## config.mk

```make
export PLATFORM = asap7
export DESIGN_NAME = encoder_param_ctrl
export DESIGN_NICKNAME = d
export VERILOG_FILES = /design/src/rtl/encoder_param_ctrl.sv
export SDC_FILE = /design/constraint.sdc
export NUM_CORES = 1
export LEC_CHECK = 0
export BUFFER_PORTS_ARGS = -buffer_cell BUFx2_ASAP7_75t_R
export CELL_PAD_IN_SITES_DETAIL_PLACEMENT = 1
export CELL_PAD_IN_SITES_GLOBAL_PLACEMENT = 2
export CORE_MARGIN = 1
export CORE_UTILIZATION = 44
export CORNER = BC
export DETAILED_ROUTE_END_ITERATION = 8
export PLACE_DENSITY = 0.92
export SLEW_MARGIN = 20
export SYNTH_ARGS = -nofsm -noshare
export SYNTH_HDL_FRONTEND = slang
export SYNTH_SLANG_ARGS = --single-unit
```

## constraint.sdc

```tcl
# times in ps, capacitances in fF
create_clock -name clk -period 470 [get_ports clk]
set_clock_uncertainty 10 [all_clocks]
set_input_delay 70.5 -clock clk [delete_from_list [all_inputs] [get_ports clk]]
set_output_delay 70.5 -clock clk [all_outputs]
set_load 0.5 [all_outputs]
```

## src/rtl/encoder_param_ctrl.sv

```systemverilog
// Rotary-encoder parameter editor: selects a slot, edits its shadow value and writes it over a
// valid/ready config bus. Optional step acceleration in EDIT/COMMIT under ENC_ACCEL_EN.
module encoder_param_ctrl #(
  parameter int unsigned NUM_PARAMS   = 4,
  parameter int unsigned DATA_W       = 8,
  parameter int unsigned PARAM_MAX    = 255,
  parameter int unsigned DEBOUNCE_CYC = 120000,
  parameter int unsigned ACCEL_WIN    = 240000
) (
  input  logic                          clk,
  input  logic                          rst,
  input  logic                          enc_a,
  input  logic                          enc_b,
  input  logic                          enc_sw,
  output logic [$clog2(NUM_PARAMS)-1:0] sel_idx,
  output logic                          edit_mode,
  output logic [DATA_W-1:0]             cur_value,
  output logic                          cfg_valid,
  input  logic                          cfg_ready,
  output logic [$clog2(NUM_PARAMS)-1:0] cfg_addr,
  output logic [DATA_W-1:0]             cfg_data
);

  localparam int unsigned IdxW = $clog2(NUM_PARAMS);
  localparam int unsigned CntW = (DEBOUNCE_CYC > 1) ? $clog2(DEBOUNCE_CYC) : 1;
  localparam int unsigned ExtW = DATA_W + 5;

  typedef enum logic [1:0] {StSelect, StEdit, StCommit} state_e;

  logic [1:0]      a_sync_q, b_sync_q, sw_sync_q;
  logic            a_prev_q;
  logic            step_up_q, step_dn_q;
  logic            sw_stable_q, press_q;
  logic [CntW-1:0] db_cnt_q;

  // Synchronisers, A falling-edge detector and switch debouncer (idle/released = 1).
  always_ff @(posedge clk) begin
    if (rst) begin
      a_sync_q    <= 2'b11;
      b_sync_q    <= 2'b11;
      sw_sync_q   <= 2'b11;
      a_prev_q    <= 1'b1;
      step_up_q   <= 1'b0;
      step_dn_q   <= 1'b0;
      sw_stable_q <= 1'b1;
      press_q     <= 1'b0;
      db_cnt_q    <= '0;
    end else begin
      a_sync_q  <= {a_sync_q[0], enc_a};
      b_sync_q  <= {b_sync_q[0], enc_b};
      sw_sync_q <= {sw_sync_q[0], enc_sw};
      a_prev_q  <= a_sync_q[1];
      step_up_q <= a_prev_q & ~a_sync_q[1] & b_sync_q[1];
      step_dn_q <= a_prev_q & ~a_sync_q[1] & ~b_sync_q[1];
      press_q   <= 1'b0;
      if (sw_sync_q[1] == sw_stable_q) begin
        db_cnt_q <= '0;
      end else if (db_cnt_q == CntW'(DEBOUNCE_CYC - 1)) begin
        db_cnt_q    <= '0;
        sw_stable_q <= sw_sync_q[1];
        press_q     <= ~sw_sync_q[1];
      end else begin
        db_cnt_q <= db_cnt_q + 1'b1;
      end
    end
  end

  state_e            state_q, state_d;
  logic [IdxW-1:0]   sel_q, sel_d;
  logic [DATA_W-1:0] shadow_q, shadow_d;
  logic [DATA_W-1:0] cfg_data_q, cfg_data_d;
  logic              cfg_valid_q, cfg_valid_d;
  logic              pend_q, pend_d;
  logic [DATA_W-1:0] param_q [NUM_PARAMS];
  logic [DATA_W-1:0] param_d [NUM_PARAMS];
  logic [3:0]        delta;
  logic              step_any;

  assign step_any = step_up_q | step_dn_q;

`ifdef ENC_ACCEL_EN
  localparam int unsigned AccW = $clog2(ACCEL_WIN + 1);
  logic [AccW-1:0] ivl_q;

  always_ff @(posedge clk) begin
    if (rst || step_any) begin
      ivl_q <= '0;
    end else if (ivl_q != AccW'(ACCEL_WIN)) begin
      ivl_q <= ivl_q + 1'b1;
    end
  end

  assign delta = (state_q != StSelect && ivl_q < AccW'(ACCEL_WIN)) ? 4'd8 : 4'd1;
`else
  assign delta = 4'd1;
`endif

  function automatic logic [DATA_W-1:0] apply_step(input logic [DATA_W-1:0] v,
                                                   input logic up, input logic [3:0] d);
    logic [ExtW-1:0] w;
    logic [ExtW-1:0] dx;
    w  = ExtW'(v);
    dx = ExtW'(d);
    if (up) begin
      w = w + dx;
      if (w > ExtW'(PARAM_MAX)) w = ExtW'(PARAM_MAX);
    end else begin
      w = (w < dx) ? '0 : w - dx;
    end
    return w[DATA_W-1:0];
  endfunction

  logic [DATA_W-1:0] step_nv;
  assign step_nv = apply_step(shadow_q, step_up_q, delta);

  always_comb begin
    state_d     = state_q;
    sel_d       = sel_q;
    shadow_d    = shadow_q;
    cfg_data_d  = cfg_data_q;
    cfg_valid_d = cfg_valid_q;
    pend_d      = pend_q;
    param_d     = param_q;
    unique case (state_q)
      StSelect: begin
        if (press_q) begin
          state_d  = StEdit;
          shadow_d = param_q[sel_q];
        end else if (step_up_q) begin
          sel_d = (sel_q == IdxW'(NUM_PARAMS - 1)) ? '0 : sel_q + 1'b1;
        end else if (step_dn_q) begin
          sel_d = (sel_q == '0) ? IdxW'(NUM_PARAMS - 1) : sel_q - 1'b1;
        end
      end
      StEdit: begin
        if (press_q) begin
          state_d = StSelect;
        end else if (step_any && step_nv != shadow_q) begin
          shadow_d    = step_nv;
          cfg_data_d  = step_nv;
          cfg_valid_d = 1'b1;
          state_d     = StCommit;
        end
      end
      StCommit: begin
        if (press_q) pend_d = 1'b1;
        else if (step_any) shadow_d = step_nv;
        if (cfg_valid_q && cfg_ready) begin
          param_d[sel_q] = cfg_data_q;
          // Keep writing until the slot matches the shadow; a pending press waits for that.
          if (shadow_d != cfg_data_q) begin
            cfg_data_d = shadow_d;
          end else begin
            cfg_valid_d = 1'b0;
            state_d     = pend_d ? StSelect : StEdit;
            pend_d      = 1'b0;
          end
        end
      end
      default: state_d = StSelect;
    endcase
  end

  always_ff @(posedge clk) begin
    if (rst) begin
      state_q     <= StSelect;
      sel_q       <= '0;
      shadow_q    <= '0;
      cfg_data_q  <= '0;
      cfg_valid_q <= 1'b0;
      pend_q      <= 1'b0;
      for (int i = 0; i < int'(NUM_PARAMS); i++) param_q[i] <= '0;
    end else begin
      state_q     <= state_d;
      sel_q       <= sel_d;
      shadow_q    <= shadow_d;
      cfg_data_q  <= cfg_data_d;
      cfg_valid_q <= cfg_valid_d;
      pend_q      <= pend_d;
      param_q     <= param_d;
    end
  end

  assign sel_idx   = sel_q;
  assign edit_mode = (state_q != StSelect);
  assign cur_value = (state_q == StSelect) ? param_q[sel_q] : shadow_q;
  assign cfg_valid = cfg_valid_q;
  assign cfg_addr  = sel_q;
  assign cfg_data  = cfg_data_q;

endmodule

```

==> results of run 1 <==
==> registers in the layout (all words and copies together), names as in the netlist <==
name and flops:
param_q 32, db_cnt_q 17, cfg_data 8, shadow_q 8, a_sync_q 2, b_sync_q 2
cfg_addr 2, state_q 2, sw_sync_q 2, a_prev_q 1, cfg_valid 1, pend_q 1
press_q 1, step_dn_q 1, step_up_q 1, sw_stable_q 1
==> cell usage in the layout (no fill, tap or decap), types with 8 or more instances in the layout <==
| cell | netlist | layout |
|---|---|---|
| OA211x2 | 70 | 70 |
| AOI21x1 | 8 | 8 |
| NOR2x1 | 18 | 18 |
| BUFx2 | 41 | 27 |
| OR3x1 | 23 | 23 |
| BUFx4 | 0 | 9 |
| AO21x1 | 33 | 33 |
| INVx1 | 40 | 40 |
| AOI211x1 | 8 | 8 |
| OR2x2 | 28 | 28 |
| OA21x2 | 23 | 23 |
| AND3x1 | 31 | 31 |
| OAI21x1 | 13 | 13 |
| AND2x2 | 17 | 17 |
| XNOR2x2 | 8 | 8 |
| DFFHQNx1 | 82 | 82 |
| NAND2x1 | 96 | 96 |
==> logic make-up after synthesis <==
logic type / after synthesis
AO/OA/AOI/OAI: 171
XOR/XNOR: 14
buffers and inverters: 92
flip-flops: 82
AND/OR/NAND/NOR: 241
==> area by class of cell <==
class                   count  area share
well taps                  94      0.0353
clock buffers              12      0.0235
flip-flops and latches     82       0.308
inverters                  41      0.0233
multi-input cells         426       0.570
repair buffers             30      0.0287
clock inverters             4      0.0109
==> report_power, final <==
part	switching [mW]	internal, mW
Sequential	0.00166	0.262
Combinational	0.0112	0.00628
Clock	0.105	0.110
==> per-layer routing <==
metal | up-vias | share of wire | track usage | wire length, microns
M1 | 2068 | - | - | -
M4 | 25 | 0.068 | 0.0229 | 110
M2 | 3036 | 0.41 | 0.204 | 657
M6 | 0 | 0 | 0 | 0
M7 | - | 0 | 0 | 0
M5 | 0 | 0.014 | 0.0178 | 23
M3 | 226 | 0.51 | 0.183 | 824
==> path summary, 6_finish.rpt <==
check | end
worst max register to register | cfg_data[0]
worst min register to register | b_sync_q[1]
worst max-delay path | cfg_data[0]
worst min-delay path | b_sync_q[1]
==> reports/results.ini, run 1 <==
[detailed_routing]
drc = 0
wl_microns = 1610
ant_nets = 0
route.vias.total = 5355
drtIter0Drc = 106
wire_per_inst_microns = 2.34
vias_per_cell = 7.77
first_pass_iters = 4

[die]
core-area_sq_um = 164
rows = 47
die_y_microns = 15.0
initial_utilization = 0.453
dieArea_sq_um = 224
die_x_microns = 15.0
pin_count = 28

[synth]
post_synth_main_area_contributors = DFFHQNx1, NAND2x1, OA211x2
yosysMostFrequentCell = NAND2x1
synth_area_per_cell_sq_um = 0.124
synth_cell_types = 39
synth_top_area_frac = 0.323
synth_commonest_cells = NAND2x1, DFFHQNx1, OA211x2, BUFx2, INVx1
async_flop_share = 0
yosys_warnings = 1
mappedNetlistArea_sq_um = 74.1
synth-seq-area-share = 0.323
ys.flop_type = DFFHQNx1
synth_top_cell_by_area = DFFHQNx1
synthAdderAreaFrac = 0
synth_compound_gate_area_share = 0.264
synth_comb_area_leader = simple AND/OR/NAND/NOR gates
postSynthNetCount = 606
synth-xor-area-share = 0.0307
yosys.area_share.simple = 0.303
postSynthCellCount = 600
ys_seq_elements = 82

[timing]
rsz0062_at_grt = false
drv_slew = 0
hold_viol_final = 0
finalCriticalPeriod_ps = 368
fin_ws_ps = 102
hold_slack_ps = 20.7
worstMarginPinSlew_ps = 129
timing.fmax_mhz = 2720
setup_violations = 0
min_period_over_period = 0.783
slew_headroom = 0.596
setup-tns-final_ps = 0

[critical_path]
critPathCaptureType = flop
r2r-start = shadow_q[0]
path_class = flop to flop
r2r_cells = 8
crit_path_start_kind = flop
critical_path_required_ps = 505
crit_buf_inv = 0
cp_max_fo = 15
path_depth = 8
critical_path.cell_chain = OR4x1 > NOR2x1 > XNOR2x2 > AOI211x1 > OR5x1 > OR5x1 > OAI21x1 > AOI211x1
cpPeakStageDelay_ps = 77
crit_arrival_ps = 403
critPathLaunch = shadow_q[0]
rrSetupSlack_ps = 102
crit_family = simple AND/OR/NAND/NOR gates
crit_slowest_cell = DFFHQNx1

[cells_and_area]
final_nets = 596
layout.cells.non_filler = 689
final_util = 0.474
final_layout_size_suffix_gt1_frac = 0.348
design_area_sq_um = 77.6
register_area_sq_um = 23.9
num-fill-cells = 1061
areaGrowthSynthToFinish_pct = 4.70
multi_input_area_sq_um = 44.3
n_antenna_cell = 0

[placement]
port_buffers = 27
place_area_sq_um = 75.0
dpl.cell_count = 673
pre_cts_slack_ps = 104
place.gp.congestion = 0.588
place_hpwl_microns = 1180

[flow_run]
maxCapViolCount = 0

[clocking]
cts_buffers = 9
cts_setup_buffers = 0
cts_resized = 0
cts_root_buf = BUFx4
cts_sinks = 82
tritoncts = done
ctsLongestPathBuffers = 2
clk_latency_ps = 50
cts_hold_buf = 0
cts_max_level = 3
clk_pin_slew_ps = 20

[global_routing]
grt_max_degree = 37
grt_pass1_wl_microns = 2560
grt_usage = 0.0886
grt_overflow = 0
grt_pass1_vias = 4966

[min_path]
min_path_type = flop to flop
worstHoldStart = b_sync_q[0]
holdPathStages = 1

[power_and_ir_drop]
total_power_uw = 496
power_leakage_nw = 54.5
powerDensity_nw_per_um2 = 6390
ir_drop_mv = 2.11

[status]
status = finished clean

Note: power is estimated with default switching activity, not from simulation.
==> inputs of run 2 (changes only) <==
--- a/config.mk
+++ b/config.mk
@@ -9,10 +9,10 @@
 export CELL_PAD_IN_SITES_DETAIL_PLACEMENT = 1
 export CELL_PAD_IN_SITES_GLOBAL_PLACEMENT = 2
 export CORE_MARGIN = 1
-export CORE_UTILIZATION = 44
+export CORE_UTILIZATION = 41
 export CORNER = BC
 export DETAILED_ROUTE_END_ITERATION = 8
-export PLACE_DENSITY = 0.92
+export PLACE_DENSITY = 0.87
 export SLEW_MARGIN = 20
 export SYNTH_ARGS = -nofsm -noshare
 export SYNTH_HDL_FRONTEND = slang
==> constraint.sdc (replaced) <==
# times in ps, capacitances in fF
create_clock -name clk -period 375 [get_ports clk]
set_clock_uncertainty 10 [all_clocks]
set_input_delay 56.25 -clock clk [delete_from_list [all_inputs] [get_ports clk]]
set_output_delay 56.25 -clock clk [all_outputs]
set_load 0.5 [all_outputs]
==> run 2 against run 1 <==
  * Worst hold slack worse by 13 ps
  * Largest cell class unchanged
  * Cell count up 2.2%
  * Utilization down 3.0 points
  * Non-clock buffer count up 11
  * Flip-flop and latch count unchanged
  * Register-to-register slack worse by 61 ps
  * Sequential power up 25%
  * Clock power up 30%
  * Critical path type is now flop to output port
  * Critical path depth down 3
  * Combinational power up 34%
  * Die area up 6.3%
==> reports/results.ini, run 2 (synthesized netlist as in run 1, its figures left out) <==
[die]
dieArea_sq_um = 239
die_y_microns = 15.4
initial_utilization = 0.418
core-area_sq_um = 177
pin_count = 28
rows = 49
die_x_microns = 15.4

[cells_and_area]
n_antenna_cell = 0
layout_common_cells = NAND2x1, DFFHQNx1, OA211x2
design_area_sq_um = 78.6
regMostFlops = param_q
final_util = 0.444
layout_commonest_cell = NAND2x1
final_nets = 607
areaGrowthSynthToFinish_pct = 6.02
largest_reg_flops = 32
reg_top3 = param_q x32, db_cnt_q x17
final_layout_size_suffix_gt1_frac = 0.360

[critical_path]
critical_path.cell_chain = INVx1 > OA211x2 > AO21x1 > OA21x2 > BUFx2
critPathCaptureType = output port
critical_path_required_ps = 309
cpPeakStageDelay_ps = 70
crit_buf_inv = 2
crit_path_start_kind = flop
crit_family = compound AO/OA/AOI/OAI gates
cp_max_fo = 14
crit_arrival_ps = 281
path_class = flop to output port
crit_slowest_cell = DFFHQNx1

[status]
status = finished clean

[timing]
rsz0062_at_grt = false
timing.fmax_mhz = 2880
finalCriticalPeriod_ps = 347
hold_viol_final = 0
slew_headroom = 0.586
setup_violations = 0
setup-tns-final_ps = 0
worstMarginPinSlew_ps = 132
min_period_over_period = 0.925
drv_slew = 0

[detailed_routing]
wl_m3_microns = 822
wire_per_inst_microns = 2.35
first_pass_iters = 3
wl_microns = 1650
route.vias.total = 5370
maxUsedRoutingLayer = M5
vias_per_cell = 7.63
m2_length_microns = 680
drc = 0
ant_nets = 0
drtIter0Drc = 166
route.m4.wl_microns = 111

[power_and_ir_drop]
ir_drop_mv = 2.92
power_leakage_nw = 56.2
powerDensity_nw_per_um2 = 8060

[clocking]
ctsLongestPathBuffers = 2
cts_buffers = 9
cts_max_level = 3
cts_sinks = 82
cts_setup_buffers = 0
cts_root_buf = BUFx4
tritoncts = done
clk_latency_ps = 50
cts_resized = 0
clk_pin_slew_ps = 21
cts_hold_buf = 0

[global_routing]
grt_usage = 0.0845
grt_overflow = 0
grt_pass1_wl_microns = 2610
grt_max_degree = 30
grt_pass1_vias = 5114

[placement]
place.gp.congestion = 0.594
place_area_sq_um = 76.0
place_hpwl_microns = 1230
port_buffers = 27

[flow_run]
maxCapViolCount = 0

[min_path]
min_path_type = input pin to flop

## run 2: changes by cell type in the layout (fill, tap and decap cells not counted), sizes merged
cell,delta
CKINVDC,-1
BUF,+12
## run 2: where the power goes
group,switching (mW),total (mW),leakage [nW],internal [mW]
registers,0.00171,0.331,13.3,0.329
clock network,0.125,0.280,2.06,0.155
logic,0.0149,0.0234,40.8,0.00841
## run 2: stage by stage
stage / total power [mW] / std cells / worst slack [ps] / hold slack, ps
final: 0.634 / 704 / 28.0 / 7.81
after global routing: 0.646 / 704 / 15.3 / 5.32
after CTS: 0.637 / 704 / 27.1 / 6.58
after detailed placement: 0.367 / 688 / 42.6 / 21.3
after global placement: 0.367 / 688 / 48.0 / 20.6
after floorplan: 0.364 / 600 / 77.7 / 20.4
## run 2: final cells by class
| cell class | count | area, sq um |
|---|---|---|
| Clock buffer | 13 | 2.10 |
| Sequential cell | 82 | 23.9 |
| Multi-Input combinational cell | 426 | 44.3 |
| Inverter | 41 | 1.81 |
| Tap cell | 98 | 2.86 |
| Timing Repair Buffer | 41 | 3.19 |
| Clock inverter | 3 | 0.467 |
| Fill cell | 1118 | 98.6 |
## run 2: worst paths after layout
path	start	to	slack [ps]	depth (start not counted)
worst max-delay path	cfg_addr[0]	cur_value[7]	28	5
worst min-delay path	enc_b	b_sync_q[0]	8	2
worst max register to register	shadow_q[1]	cfg_data[0]	41	8
worst min register to register	sw_sync_q[0]	sw_sync_q[1]	19	1
## run 2: per-layer routing
layer,track usage,vias to the layer above
M1,-,2089
M2,0.198,3014
M3,0.168,229
M4,0.0197,38
M5,0.0241,0
M6,0,0
M7,0,-
## run 2: worst reg2reg max path: stages (launching register included)
cell      delay (ps)
DFFHQNx1          53
OR4x1             58
NOR3x1            29
AO21x2            22
AOI211x1           9
OR5x1             33
OR5x1             55
OAI21x1           39
AOI211x1          23
==> inputs of run 3 (changes only) <==
--- a/config.mk
+++ b/config.mk
@@ -9,11 +9,12 @@
 export CELL_PAD_IN_SITES_DETAIL_PLACEMENT = 1
 export CELL_PAD_IN_SITES_GLOBAL_PLACEMENT = 2
 export CORE_MARGIN = 1
-export CORE_UTILIZATION = 41
+export CORE_UTILIZATION = 30
 export CORNER = BC
 export DETAILED_ROUTE_END_ITERATION = 8
-export PLACE_DENSITY = 0.87
-export SLEW_MARGIN = 20
+export MAX_ROUTING_LAYER = M5
+export PLACE_DENSITY = 0.69
+export SLEW_MARGIN = 25
 export SYNTH_ARGS = -nofsm -noshare
 export SYNTH_HDL_FRONTEND = slang
 export SYNTH_SLANG_ARGS = --single-unit
==> run 3 against run 2 <==
  * Register-to-register slack got worse by 2 ps
  * Global-route usage is 0.15 points higher
  * Sequential share of layout area about the same
  * Worst setup slack better by 10 ps
  * First-iteration DRC count down 20%
==> reports/results.ini, run 3 (synthesized netlist as in run 1, its figures left out) <==
[detailed_routing]
wire_per_inst_microns = 2.38
wl_microns = 1720
first_pass_iters = 4
ant_nets = 0
route.vias.total = 5234
drtIter0Drc = 133
drc = 0
vias_per_cell = 7.26

[timing]
timing.fmax_mhz = 2970
worstMarginPinSlew_ps = 134
min_period_over_period = 0.898
hold_viol_final = 0
fin_ws_ps = 38.2
finalCriticalPeriod_ps = 337
setup-tns-final_ps = 0
setup_violations = 0
drv_slew = 0
rsz0062_at_grt = false
slew_headroom = 0.582

[clocking]
tritoncts = done
clk_pin_slew_ps = 20
clk_latency_ps = 49
cts_max_level = 3
cts_sinks = 82
cts_setup_buffers = 0
cts_root_buf = BUFx4
cts_hold_buf = 0
ctsLongestPathBuffers = 2
cts_buffers = 9
cts_resized = 0

[critical_path]
crit_path_start_kind = flop
r2r_cells = 8
path_class = flop to flop
critical_path.cell_chain = OR4x1 > NOR3x1 > AO21x2 > AOI211x1 > OR5x1 > OR5x1 > OAI21x1 > AOI211x1
crit_buf_inv = 0
rr_endpoint = cfg_data[0]
critical_path_required_ps = 409
crit_arrival_ps = 371
cp_max_fo = 11
crit_slowest_cell = OR4x1
critPathCaptureType = flop
r2r-start = shadow_q[0]
cpPeakStageDelay_ps = 58
rrSetupSlack_ps = 38
crit_family = simple AND/OR/NAND/NOR gates

[die]
rows = 57
die_x_microns = 17.7
initial_utilization = 0.308
dieArea_sq_um = 314
core-area_sq_um = 241
die_y_microns = 17.7
pin_count = 28

[min_path]
hold-path-endpoint = b_sync_q[0]
holdPathStages = 2
worstHoldStart = enc_b
min_path_type = input pin to flop

[cells_and_area]
reg_top3 = param_q x32, db_cnt_q x17
num-fill-cells = 1349
areaGrowthSynthToFinish_pct = 5.88
final_layout_size_suffix_gt1_frac = 0.361
layout_common_cells = NAND2x1, DFFHQNx1, OA211x2
layout_commonest_cell = NAND2x1
regMostFlops = param_q
n_antenna_cell = 0
largest_reg_flops = 32
final_nets = 608

[global_routing]
grt_max_degree = 34
grt_overflow = 0
grt_pass1_vias = 5129
grt_usage = 0.0860
grt_pass1_wl_microns = 2660

[power_and_ir_drop]
ir_drop_mv = 2.44
powerDensity_nw_per_um2 = 7460
power_leakage_nw = 55.9

[placement]
place_hpwl_microns = 1280
place.gp.congestion = 0.665
pre_cts_slack_ps = 40.1
port_buffers = 27

[flow_run]
maxCapViolCount = 0

[status]
status = finished clean

==> run 3: metal layers <==
| metal | part of all wire | wire length [microns] | global-route usage | up-vias |
|---|---|---|---|---|
| M7 | 0 | 0 | - | - |
| M6 | 0 | 0 | - | 0 |
| M5 | 0.016 | 27 | 0.0140 | 0 |
| M4 | 0.044 | 76 | 0.0162 | 28 |
| M3 | 0.51 | 879 | 0.140 | 157 |
| M2 | 0.43 | 733 | 0.148 | 2958 |
| M1 | - | - | - | 2091 |
==> run 3: layout make-up <==
| cell class | instances | area, sq um | share of cell area |
|---|---|---|---|
| timing repair buffer | 42 | 3.34 | 0.0425 |
| multi-input combinational | 426 | 44.3 | 0.564 |
| sequential | 82 | 23.9 | 0.305 |
| inverter | 41 | 1.81 | 0.0230 |
| clock buffer | 12 | 1.46 | 0.0186 |
| clock inverter | 4 | 0.394 | 0.00501 |
| tap | 114 | 3.32 | 0.0423 |
==> run 3: how the worst max path moves through the flow <==
stage / depth (start not counted) / endpoint / slack [ps] / start
floorplan: 8 / db_cnt_q[16] / 78 / db_cnt_q[0]
global route: 6 / cur_value[7] / 28 / cfg_addr[1]
CTS: 6 / cur_value[7] / 41 / cfg_addr[1]
finish: 8 / cfg_data[0] / 38 / shadow_q[0]
global placement: 8 / cfg_data[0] / 44 / shadow_q[0]
detailed placement: 8 / cfg_data[0] / 40 / shadow_q[0]
==> run 3: metrics by stage <==
step                      hold slack [ps]   util  cell area (sq um)  std cells  total power, mW
after floorplan                      20.4      -               74.1        600            0.364
after global placement               20.6  0.318               76.6        705            0.367
after detailed placement             21.0  0.318               76.6        705            0.368
after CTS                            6.99  0.326               78.5        721            0.590
after global routing                 5.81  0.326               78.5        721            0.600
final                                9.58  0.326               78.5        721            0.585
==> run 3: power by group <==
part | switching [mW] | total (mW) | internal (mW)
Combinational | 0.0157 | 0.0243 | 0.00859
Clock | 0.126 | 0.231 | 0.105
Sequential | 0.00111 | 0.330 | 0.329
